`src/rtl/ca_tref_sequencer_pkg.sv`:
```
// Shared constants and FSM encoding for the neuron-state time-reference sequencer.
// Also used by the controller and the neuron SRAM wrapper.
package ca_tref_sequencer_pkg;

    localparam int CA_N_NEUR = 256;
    localparam int CA_ADDR_W = 8;
    localparam int CA_WORD_W = 128;

    localparam logic [2:0] ST_IDLE  = 3'd0;
    localparam logic [2:0] ST_SW_RD = 3'd1;
    localparam logic [2:0] ST_SW_WB = 3'd2;
    localparam logic [2:0] ST_EV_RD = 3'd3;
    localparam logic [2:0] ST_EV_WB = 3'd4;

    typedef enum logic [2:0] {
        IDLE  = ST_IDLE,
        SW_RD = ST_SW_RD,
        SW_WB = ST_SW_WB,
        EV_RD = ST_EV_RD,
        EV_WB = ST_EV_WB
    } seq_state_e;

endpackage

```
`src/rtl/ca_tref_sequencer.sv`:
```
// Read-modify-write sequencer for the neuron SRAM: a time-reference sweep over all
// neurons interleaved with single spike-event updates, one event between sweep slots.
module ca_tref_sequencer
    import ca_tref_sequencer_pkg::*;
#(
    parameter int N_NEUR = CA_N_NEUR,
    parameter int ADDR_W = CA_ADDR_W,
    parameter int WORD_W = CA_WORD_W
) (
    input  logic              CLK,
    input  logic              RSTN,
    input  logic              tref_req,
    output logic              tref_busy,
    output logic              tref_done,
    output logic              tref_overrun,
    input  logic              evt_req,
    input  logic [ADDR_W-1:0] evt_addr,
    output logic              evt_ack,
    output logic              sram_cs,
    output logic              sram_we,
    output logic [ADDR_W-1:0] sram_addr,
    output logic [WORD_W-1:0] sram_wdata,
    input  logic [WORD_W-1:0] sram_rdata,
    output logic [WORD_W-1:0] dp_state,
    output logic              dp_event_tref,
    input  logic [WORD_W-1:0] dp_next
);

    seq_state_e        state_q, state_d;
    logic [ADDR_W-1:0] ptr_q, ptr_d;
    logic              pending_q, pending_d;
    logic              overrun_q, overrun_d;

    logic              last_nrn;
    logic              sweep_done;
    logic              cs_c, we_c, tref_c, done_c, ack_c;
    logic [ADDR_W-1:0] addr_c;

    // Explicit compare rather than counter overflow so non-power-of-2 sizes work.
    assign last_nrn   = (ptr_q == ADDR_W'(N_NEUR - 1));
    assign sweep_done = (state_q == SW_WB) && last_nrn;

    always_ff @(posedge CLK) begin
        if (!RSTN) begin
            state_q   <= IDLE;
            ptr_q     <= '0;
            pending_q <= 1'b0;
            overrun_q <= 1'b0;
        end else begin
            state_q   <= state_d;
            ptr_q     <= ptr_d;
            pending_q <= pending_d;
            overrun_q <= overrun_d;
        end
    end

    always_comb begin
        state_d = state_q;
        ptr_d   = ptr_q;
        case (state_q)
            IDLE: begin
                if (evt_req)        state_d = EV_RD;
                else if (pending_q) state_d = SW_RD;
            end
            SW_RD: state_d = SW_WB;
            SW_WB: begin
                ptr_d = last_nrn ? '0 : ptr_q + ADDR_W'(1);
                if (evt_req)       state_d = EV_RD;
                else if (last_nrn) state_d = IDLE;
                else               state_d = SW_RD;
            end
            EV_RD: state_d = EV_WB;
            EV_WB: state_d = pending_q ? SW_RD : IDLE;
            default: state_d = IDLE;
        endcase
    end

    // A request landing on the final write-back re-arms the sweep instead of overrunning.
    always_comb begin
        pending_d = pending_q;
        overrun_d = 1'b0;
        if (sweep_done) pending_d = 1'b0;
        if (tref_req) begin
            if (!pending_q || sweep_done) pending_d = 1'b1;
            else                          overrun_d = 1'b1;
        end
    end

    always_comb begin
        cs_c   = 1'b0;
        we_c   = 1'b0;
        tref_c = 1'b0;
        done_c = 1'b0;
        ack_c  = 1'b0;
        addr_c = '0;
        case (state_q)
            SW_RD: begin
                cs_c   = 1'b1;
                addr_c = ptr_q;
            end
            SW_WB: begin
                cs_c   = 1'b1;
                we_c   = 1'b1;
                tref_c = 1'b1;
                done_c = last_nrn;
                addr_c = ptr_q;
            end
            EV_RD: begin
                cs_c   = 1'b1;
                addr_c = evt_addr;
            end
            EV_WB: begin
                cs_c   = 1'b1;
                we_c   = 1'b1;
                ack_c  = 1'b1;
                addr_c = evt_addr;
            end
            default: ;
        endcase
    end

    // Outputs are forced low while reset is asserted so an in-flight write-back is dropped.
    assign sram_cs       = RSTN & cs_c;
    assign sram_we       = RSTN & we_c;
    assign sram_addr     = RSTN ? addr_c : '0;
    assign sram_wdata    = RSTN ? dp_next : '0;
    assign dp_state      = RSTN ? sram_rdata : '0;
    assign dp_event_tref = RSTN & tref_c;
    assign tref_done     = RSTN & done_c;
    assign evt_ack       = RSTN & ack_c;
    assign tref_busy     = RSTN & pending_q;
    assign tref_overrun  = RSTN & overrun_q;

endmodule

```
`config.mk`:
```
export PLATFORM = ihp-sg13g2
export DESIGN_NAME = ca_tref_sequencer
export DESIGN_NICKNAME = d
export VERILOG_FILES = /design/src/rtl/ca_tref_sequencer_pkg.sv /design/src/rtl/ca_tref_sequencer.sv
export SDC_FILE = /design/constraint.sdc
export NUM_CORES = 1
export LEC_CHECK = 0
export ABC_AREA = 0
export BUFFER_PORTS_ARGS = -buffer_cell sg13g2_buf_2
export CORE_AREA = 25 25 160 163
export CTS_CLUSTER_SIZE = 6
export DETAILED_ROUTE_END_ITERATION = 7
export DIE_AREA = 0 0 185 188
export GPL_TIMING_DRIVEN = 1
export PLACE_DENSITY = 0.74
export SETUP_SLACK_MARGIN = 0.5
export SLEW_MARGIN = 15
export SYNTH_ARGS = -nofsm -noshare
export SYNTH_HDL_FRONTEND = slang
export SYNTH_SLANG_ARGS = --single-unit
```
`constraint.sdc`:
```
create_clock -name CLK -period 1 [get_ports CLK]
set_input_delay 0.1 -clock CLK [delete_from_list [all_inputs] [get_ports CLK]]
set_output_delay 0.1 -clock CLK [all_outputs]
set_load 0.005 [all_outputs]
```
* Word level (Yosys, flattened, before mapping)
Cells that the tools add are included.
** Word-level totals
- Flip-flop bits (word level) :: 13
- Bits in latches :: 0
- RAM bits :: 0
- Memory bits (read-only) :: 0
- Input port bits :: 268
- Output and inout bits :: 271
- Logic and storage cells :: 47
- Memories :: 0
** Cells by class
- Add/sub/neg operators :: 1
- $mul :: 0
- Divide/modulo/power cells :: 0
- $lt $le $gt $ge :: 0
- Equal/unequal tests :: 6
- Shift-type cells :: 0
- Multiplexer cells :: 20
- Bitwise logic cells :: 7
- Reductions and logical operators :: 9
** Operators by type and width (number)
- 2-to-1 mux 128 bit :: 2
- 2-to-1 mux 8 bit :: 2
- case mux 8 bit (2 select lines) :: 1
- case mux 3 bit (5 select lines) :: 1
- 2-to-1 mux 1 bit :: 11
- adder 8 x 1 -> 8 bit, second input constant :: 1
- == test 8 bit, second input constant :: 1
- bitwise AND 1 bit :: 7
- == test 3 x 2 -> 1 bit, second input constant :: 2
- 2-to-1 mux 3 bit :: 2
- OR reduction 2 bit :: 3
- OR reduction 4 bit :: 1
- == test 3 x 1 -> 1 bit, second input constant :: 1
- == test 3 bit, second input constant :: 1
- logical NOT 3 bit :: 1
- != test 3 bit, second input constant :: 1
- 2-to-1 mux 2 bit :: 1
- AND reduction 2 bit :: 1
- logical AND 1 bit :: 1
- logical NOT 1 bit :: 1
- logical OR 1 bit :: 1

* Depth between registers and ports, before layout
Gate-level depths: netlist of the first run.
- Word-level depth :: 5
- Depth in mapped cells :: 6
- Gate-level depth less buffers :: 4

* Worst setup path before layout of the first run
No wires, ideal clock.
- Path type :: reg2out
- From :: reg state_q[0]
- To :: out sram_addr[2]
- Arrival time :: 0.771 ns
- Path slack :: 0.129 ns
- Cell stages (with the launch flop) :: 6
- Buffers on the path :: 1
- Cell sequence :: dfrbpq_1 > buf_16 > xor2_1 > a22oi_1 > o21ai_1 > and2_1
** Between the ends
- Cells in the longest elaborated chain, start to end :: 4
** Ends and longest elaborated chain
- start: declaration :: RTL line ca_tref_sequencer.sv:29 : seq_state_e state_q, state_d;
- start signal: assignment :: RTL line ca_tref_sequencer.sv:50 : state_q <= state_d;
- == test 3 x 2 -> 1 bit, or another cell as far along :: RTL line ca_tref_sequencer.sv:96 : case (state_q)
- OR reduction 2 bit (no line)
- case mux 8 bit (2 select lines) * :: RTL line ca_tref_sequencer.sv:96
- 2-to-1 mux 8 bit * :: RTL line ca_tref_sequencer.sv:125 : assign sram_addr = RSTN ? addr_c : '0;
- end: declaration :: RTL line ca_tref_sequencer.sv:21 : output logic [ADDR_W-1:0] sram_addr,
Every way passes the cells marked *; elsewhere a longest branch is shown, timed or not.

* Worst setup path after layout of the first run
- From :: reg state_q[0]
- To :: out sram_addr[4]
The elaborated chain is that of the path after synthesis.

==> results of run 1 <==
how the worst max path moves through the flow:
stage / start / to / slack (ns) / depth (start not counted)
floorplan: state_q[0] / sram_addr[2] / 0.16 / 5
global placement: state_q[1] / sram_addr[5] / -0.03 / 5
detailed placement: state_q[1] / sram_addr[4] / -0.05 / 5
CTS: state_q[0] / sram_addr[4] / -0.1 / 6
global route: state_q[0] / sram_addr[5] / -0.21 / 6
finish: state_q[0] / sram_addr[4] / -0.13 / 6
what timing repair did:
item / 4_1_cts / 5_1_grt
pin swaps: 33 / 21
setup endpoints to repair: 284 / 284
setup buffers: 34 / 9
gates resized for setup: 219 / 40
final cells by class:
cell class,count,area share (%)
tie,13,0.733
timing repair buffer,651,67.9
clock inverter,1,0.0423
inverter,5,0.226
sequential,13,5.05
clock buffer,3,0.338
multi-input combinational,347,25.7
synth_stat cells:
cell type and n:
dfrbpq_1 13, tiehi 1, nand2b_1 2, xnor2_1 3, nand4_1 3, and4_1 2
a21o_1 1, nand2_1 5, buf_8 3, nor2_2 2, a22oi_1 8, nor4_2 1
inv_1 5, buf_2 28, buf_1 8, nand3_1 11, nor2_1 11, a21oi_1 4
and2_1 271, mux2_1 2, and3_1 2, nor3_1 2, xor2_1 7, buf_16 1
o21ai_1 8, nor4_1 2
report_power, final:
group / switching, mW / internal (mW)
combinational: 0.742 / 1.35
clock: 0.124 / 0.114
sequential: 0.0141 / 0.731
total: 0.881 / 2.19
flip-flops by register name (all words and copies together) (netlist names):
register,cells
pending_q,1
state_q,3
ptr_q,8
overrun_q,1
per-stage QoR:
| stage | total power, mW | util, % | hold slack [ns] | setup WS (ns) | TNS [ns] |
|---|---|---|---|---|---|
| final | 3.08 | 70.4 | 0.0899 | -0.129 | -1.35 |
| after detailed placement | 2.13 | 52.1 | 0.274 | -0.0456 | -0.339 |
| after global placement | 2.12 | 52.1 | 0.267 | -0.0293 | -0.0440 |
| after floorplan | 1.33 | - | 0.191 | 0.158 | 0 |
| after CTS | 2.93 | 67.7 | 0.0843 | -0.0975 | -0.709 |
| after global routing | 3.20 | 70.4 | 0.0879 | -0.210 | -2.33 |
per-layer routing:
layer,GRT usage (%),vias to the layer above,share of wire (%)
Metal1,-,2503,-
Metal2,33.9,2513,53
Metal3,22.9,163,44
Metal4,0.506,4,2.9
Metal5,0,-,0.073
kinds of logic (layout without fill, tap and decap cells):
family / after synthesis / in the layout / share of synthesized area [%]
simple gates: 314 / 314 / 65.8
buf+inv: 45 / 660 / 10.5
compound gates: 21 / 21 / 4.79
flops: 13 / 13 / 14.6
xor+xnor: 10 / 10 / 3.33
mux: 2 / 2 / 0.834
other cells: 1 / 13 / 0.167
==> impl_metrics.tcl, run 1 <==
set metrics [dict create \
    hold_end "overrun_q" \
    cts_tree "built" \
    clock_latency_ns 0.18 \
    cp.arrival_ns 1.03 \
    endpoint_kind "output pin" \
    worst_slack_ns -0.129 \
    yosysWarnings 1 \
    violations "negative setup slack" \
    hold_start "tref_req" \
    wl_per_cell_um 38.2 \
    gp_congestion 0.799 \
    rows 36 \
    postSynthCellCount 406 \
    ys_seq_elements 13 \
    required_ns 0.90 \
    cpMostUsedCell "buf_2" \
    ff_latch_area_um2 650 \
    ant_nets 0 \
    cts-hold-fix-buffers 0 \
    postPlaceCellArea_mm2 0.00954 \
    antenna-diode-count 0 \
    layoutNonFillerInstCount 1033 \
    hold_viol_final 0 \
    antenna_found_initial 0 \
    crit_fanout 6 \
    die-width_um 185 \
    slew_viol_final 0 \
    htreeDepth 1 \
    drv_fanout 0 \
    die_area_mm2 0.0348 \
    vias_per_cell 5.02 \
    mostFrequentLayoutCells "524 x buf_2, 264 x and2_1, 67 x buf_16" \
    ff2ff_path_depth 8 \
    cts-buffers-inserted 3 \
    core_area_mm2 0.0183 \
    fin_crit_sh_pct 113 \
    ff2ff_setup_slack_ns 0.03 \
    r2r-end "state_q[0]" \
    setup-violations-final 13 \
    grt_max_degree 9 \
    powerDensity_mw_per_mm2 239 \
    cp_slowest_stage_delay_ns 0.23 \
    hold_class "in -> reg" \
    dp_cells 986 \
    clkTransAtPathRegs_ns 0.06 \
    peakVddDrop_v 0.00190 \
    area_delta_synth_final_pct 196 \
    overflow 0 \
    r2r-start "ptr_q[0]" \
    grt_pass1_wl_mm 50.3 \
    drt_iter0_drc 298 \
    synth_top_area_share_pct 56.5 \
    drc_errors 0 \
    clock_sinks 13 \
    yosysSeqAreaShare_pct 14.6 \
    design_area_mm2 0.0129 \
    crit_type "reg -> out" \
    portBuffers 538 \
    cap_violations 0 \
    worstPathCellList "xor2_1 > buf_2 > a22oi_1 > o21ai_1 > and2_1 > buf_2" \
    ys_types 26 \
    drive_gt1_share_pct 63.1 \
    num_vias 5183 \
    drtPass1Iterations 4 \
    wl_metal4_mm 1.14 \
    tapCellCount 0 \
    metal2_length_mm 20.9 \
    cpLargestDelayFamily "flip-flops" \
    synth_top_area_cell "and2_1" \
    avgSynthCellArea_um2 10.7 \
    grt_usage_pct 14.1 \
    rsz0062_at_grt "true" \
    final_nets 1302 \
    ys_top_cells_by_area "and2_1 56%, dfrbpq_1 15%, buf_2 5.8%" \
    drt-total-wl_mm 39.5 \
    cts_root_buf "buf_4" \
    leakagePower_nw 533 \
    dr_wl_metal3_mm 17.4 \
    layout_commonest_cell "buf_2" \
    hold_depth 2 \
    max_slew_margin_pct 92.1 \
    multi_input_comb_area_mm2 0.00331 \
    num-fill-cells 830 \
    startpoint_type "register" \
    clockBufferDepth 2 \
    fin_skew_ns 0.00873 \
    crit_buf_inv 2 \
    status "finished with violations" \
    fp.dieH_um 188 \
    fin_crit_ns 1.13 \
    fmax_mhz 886 \
    synth_area_mm2 0.00435 \
    cp_slowest_cell "dfrbpq_2" \
    dp_hpwl_mm 34.1 \
    start_util_pct 23.8 \
    grt_pass1_vias 5203 \
    max_slew.worst_pin.slew_ns 0.199 \
    pin_count 539 \
]
No activity file was read; power rests on OpenSTA's default activity.
==> run 2: changes to the inputs <==
--- a/config.mk
+++ b/config.mk
@@ -13,7 +13,6 @@
 export DIE_AREA = 0 0 185 188
 export GPL_TIMING_DRIVEN = 1
 export PLACE_DENSITY = 0.74
-export SETUP_SLACK_MARGIN = 0.5
 export SLEW_MARGIN = 15
 export SYNTH_ARGS = -nofsm -noshare
 export SYNTH_HDL_FRONTEND = slang
==> impl_metrics.tcl, run 2 (synthesis gave the netlist of run 1 again) <==
set metrics [dict create \
    status "finished with violations" \
    violations "negative setup slack" \
    powerDensity_mw_per_mm2 245 \
    rsz0062_at_grt "true" \
    drtPass1Iterations 4 \
    final_core_util_pct 54.4 \
    r2r-start "state_q[1]" \
    cts_tree "built" \
    htreeDepth 1 \
    slew_viol_final 0 \
    cts_root_buf "buf_4" \
    gp_congestion 0.756 \
    crit_type "reg -> out" \
    fin_tns_setup_ns -1.05 \
    mostFrequentLayoutCells "561 x buf_2, 268 x and2_1, 54 x buf_1" \
    endpoint_kind "output pin" \
    setup-violations-final 18 \
    overflow 0 \
    clockBufferDepth 2 \
    cp-startpoint "state_q[1]" \
    grt_pass1_vias 4864 \
    fp.dieH_um 188 \
    grt_usage_pct 12.6 \
    pwr-share-clk_pct 9.3 \
    metal2_length_mm 18.1 \
    fin_skew_ns 0.000561 \
    clock_latency_ns 0.17 \
    layoutNonFillerInstCount 1014 \
    hold_start "tref_req" \
    grt_max_degree 9 \
    fin_crit_ns 1.11 \
    pin_count 539 \
    p_int_mw 1.72 \
    peakVddDrop_v 0.00478 \
    drive_gt1_share_pct 59.1 \
    die_area_mm2 0.0348 \
    leakagePower_nw 608 \
    drt_iter0_drc 282 \
    top_regs "ptr_q (8), state_q (3)" \
    startpoint_type "register" \
    top_register "ptr_q" \
    required_ns 0.90 \
    fmax_mhz 903 \
    cts-buffers-inserted 3 \
    antenna_found_initial 0 \
    num_vias 4824 \
    dp_hpwl_mm 32.3 \
    final_nets 1283 \
    p_switching_uw 725 \
    grt_pass1_wl_mm 45.1 \
    hold_class "in -> reg" \
    wl_metal4_mm 1.05 \
    portBuffers 538 \
    fin_worst_hold_slack_ns 0.0805 \
    rows 36 \
    max_slew_margin_pct 93.3 \
    worst_slack_ns -0.108 \
    clkTransAtPathRegs_ns 0.05 \
    vias_per_cell 4.76 \
    drt-total-wl_mm 34.8 \
    largest_register_ffs 8 \
    dp_cells 994 \
    drc_errors 0 \
    design_area_mm2 0.00995 \
    fin_crit_sh_pct 111 \
    clock_sinks 13 \
    start_util_pct 23.8 \
    cp.arrival_ns 1.01 \
    core_area_mm2 0.0183 \
    layout_commonest_cell "buf_2" \
    drv_fanout 0 \
    seq_power_share_pct 30.6 \
    max_slew.worst_pin.slew_ns 0.167 \
    dr_wl_metal3_mm 15.6 \
    tapCellCount 0 \
    pwr-share-comb_pct 60.1 \
    hold_viol_final 0 \
    die-width_um 185 \
    num-fill-cells 1099 \
    ant_nets 0 \
    crit_fanout 5 \
    cap_violations 0 \
    p_sw_share_pct 29.7 \
    postPlaceCellArea_mm2 0.00965 \
    area_delta_synth_final_pct 129 \
    antenna-diode-count 0 \
    wl_per_cell_um 34.3 \
]
-- run 2: cell types whose count changed in the layout (fill, tap and decap cells not counted), moves of 4 or more --
| cell | previous run | this run |
|---|---|---|
| buf_16 | 67 | 0 |
| buf_8 | 31 | 14 |
| and2_1 | 264 | 268 |
| buf_1 | 29 | 54 |
| buf_2 | 524 | 561 |
| and2_2 | 7 | 3 |
-- run 2: path summary, 6_finish.rpt --
path / to / slack, ns / depth (start not counted)
max: sram_addr[4] / -0.11 / 6
min: overrun_q / 0.08 / 2
max reg2reg: pending_q / -0.05 / 8
min reg2reg: ptr_q[2] / 0.35 / 2
-- run 2: power by group through the flow --
stage                     clock network (mW)  registers [mW]  logic [mW]
final                                  0.228           0.746        1.47
after detailed placement                   0           0.749        1.38
after global routing                   0.249           0.747        1.57
after CTS                              0.231           0.743        1.42
after global placement                     0           0.748        1.37
after floorplan                            0           0.743       0.487
-- run 2: timing repair --
item                                    in CTS  in global routing
gates resized for setup                     13                 18
hold buffers                                 0                  0
setup buffers                               10                  6
pin swaps                                    9                 21
endpoints found under the setup margin      34                 28
-- run 2: area by class of cell --
cell class / instances / area [um^2] / share of cell area (%)
Timing Repair Buffer: 632 / 5860 / 58.9
Multi-Input combinational cell: 347 / 3260 / 32.8
Sequential cell: 13 / 655 / 6.58
Tie cell: 13 / 94.3 / 0.948
Clock buffer: 3 / 43.5 / 0.438
Inverter: 5 / 32.7 / 0.328
Clock inverter: 1 / 5.44 / 0.0547
-- run 2: metal layers --
layer	vias up	global-route usage (%)	share of wire [%]
Metal2	2240	30.2	52
Metal5	-	0	0.13
Metal1	2465	-	-
Metal3	117	20.5	45
Metal4	2	0.582	3.0
-- run 2: worst max-delay path, cell delays in order (launching register included) --
cell,delay [ns]
dfrbpq_2,0.22
xor2_1,0.14
buf_2,0.12
a22oi_1,0.07
o21ai_1,0.10
and2_1,0.10
buf_2,0.08
-- run 2: metrics by stage --
step | total power [mW] | setup WS [ns]
3_5_place_dp | 2.13 | -0.0418
4_1_cts | 2.40 | -0.0897
2_1_floorplan | 1.23 | 0.129
5_1_grt | 2.57 | -0.176
6_report | 2.44 | -0.108
3_3_place_gp | 2.12 | 0.0411
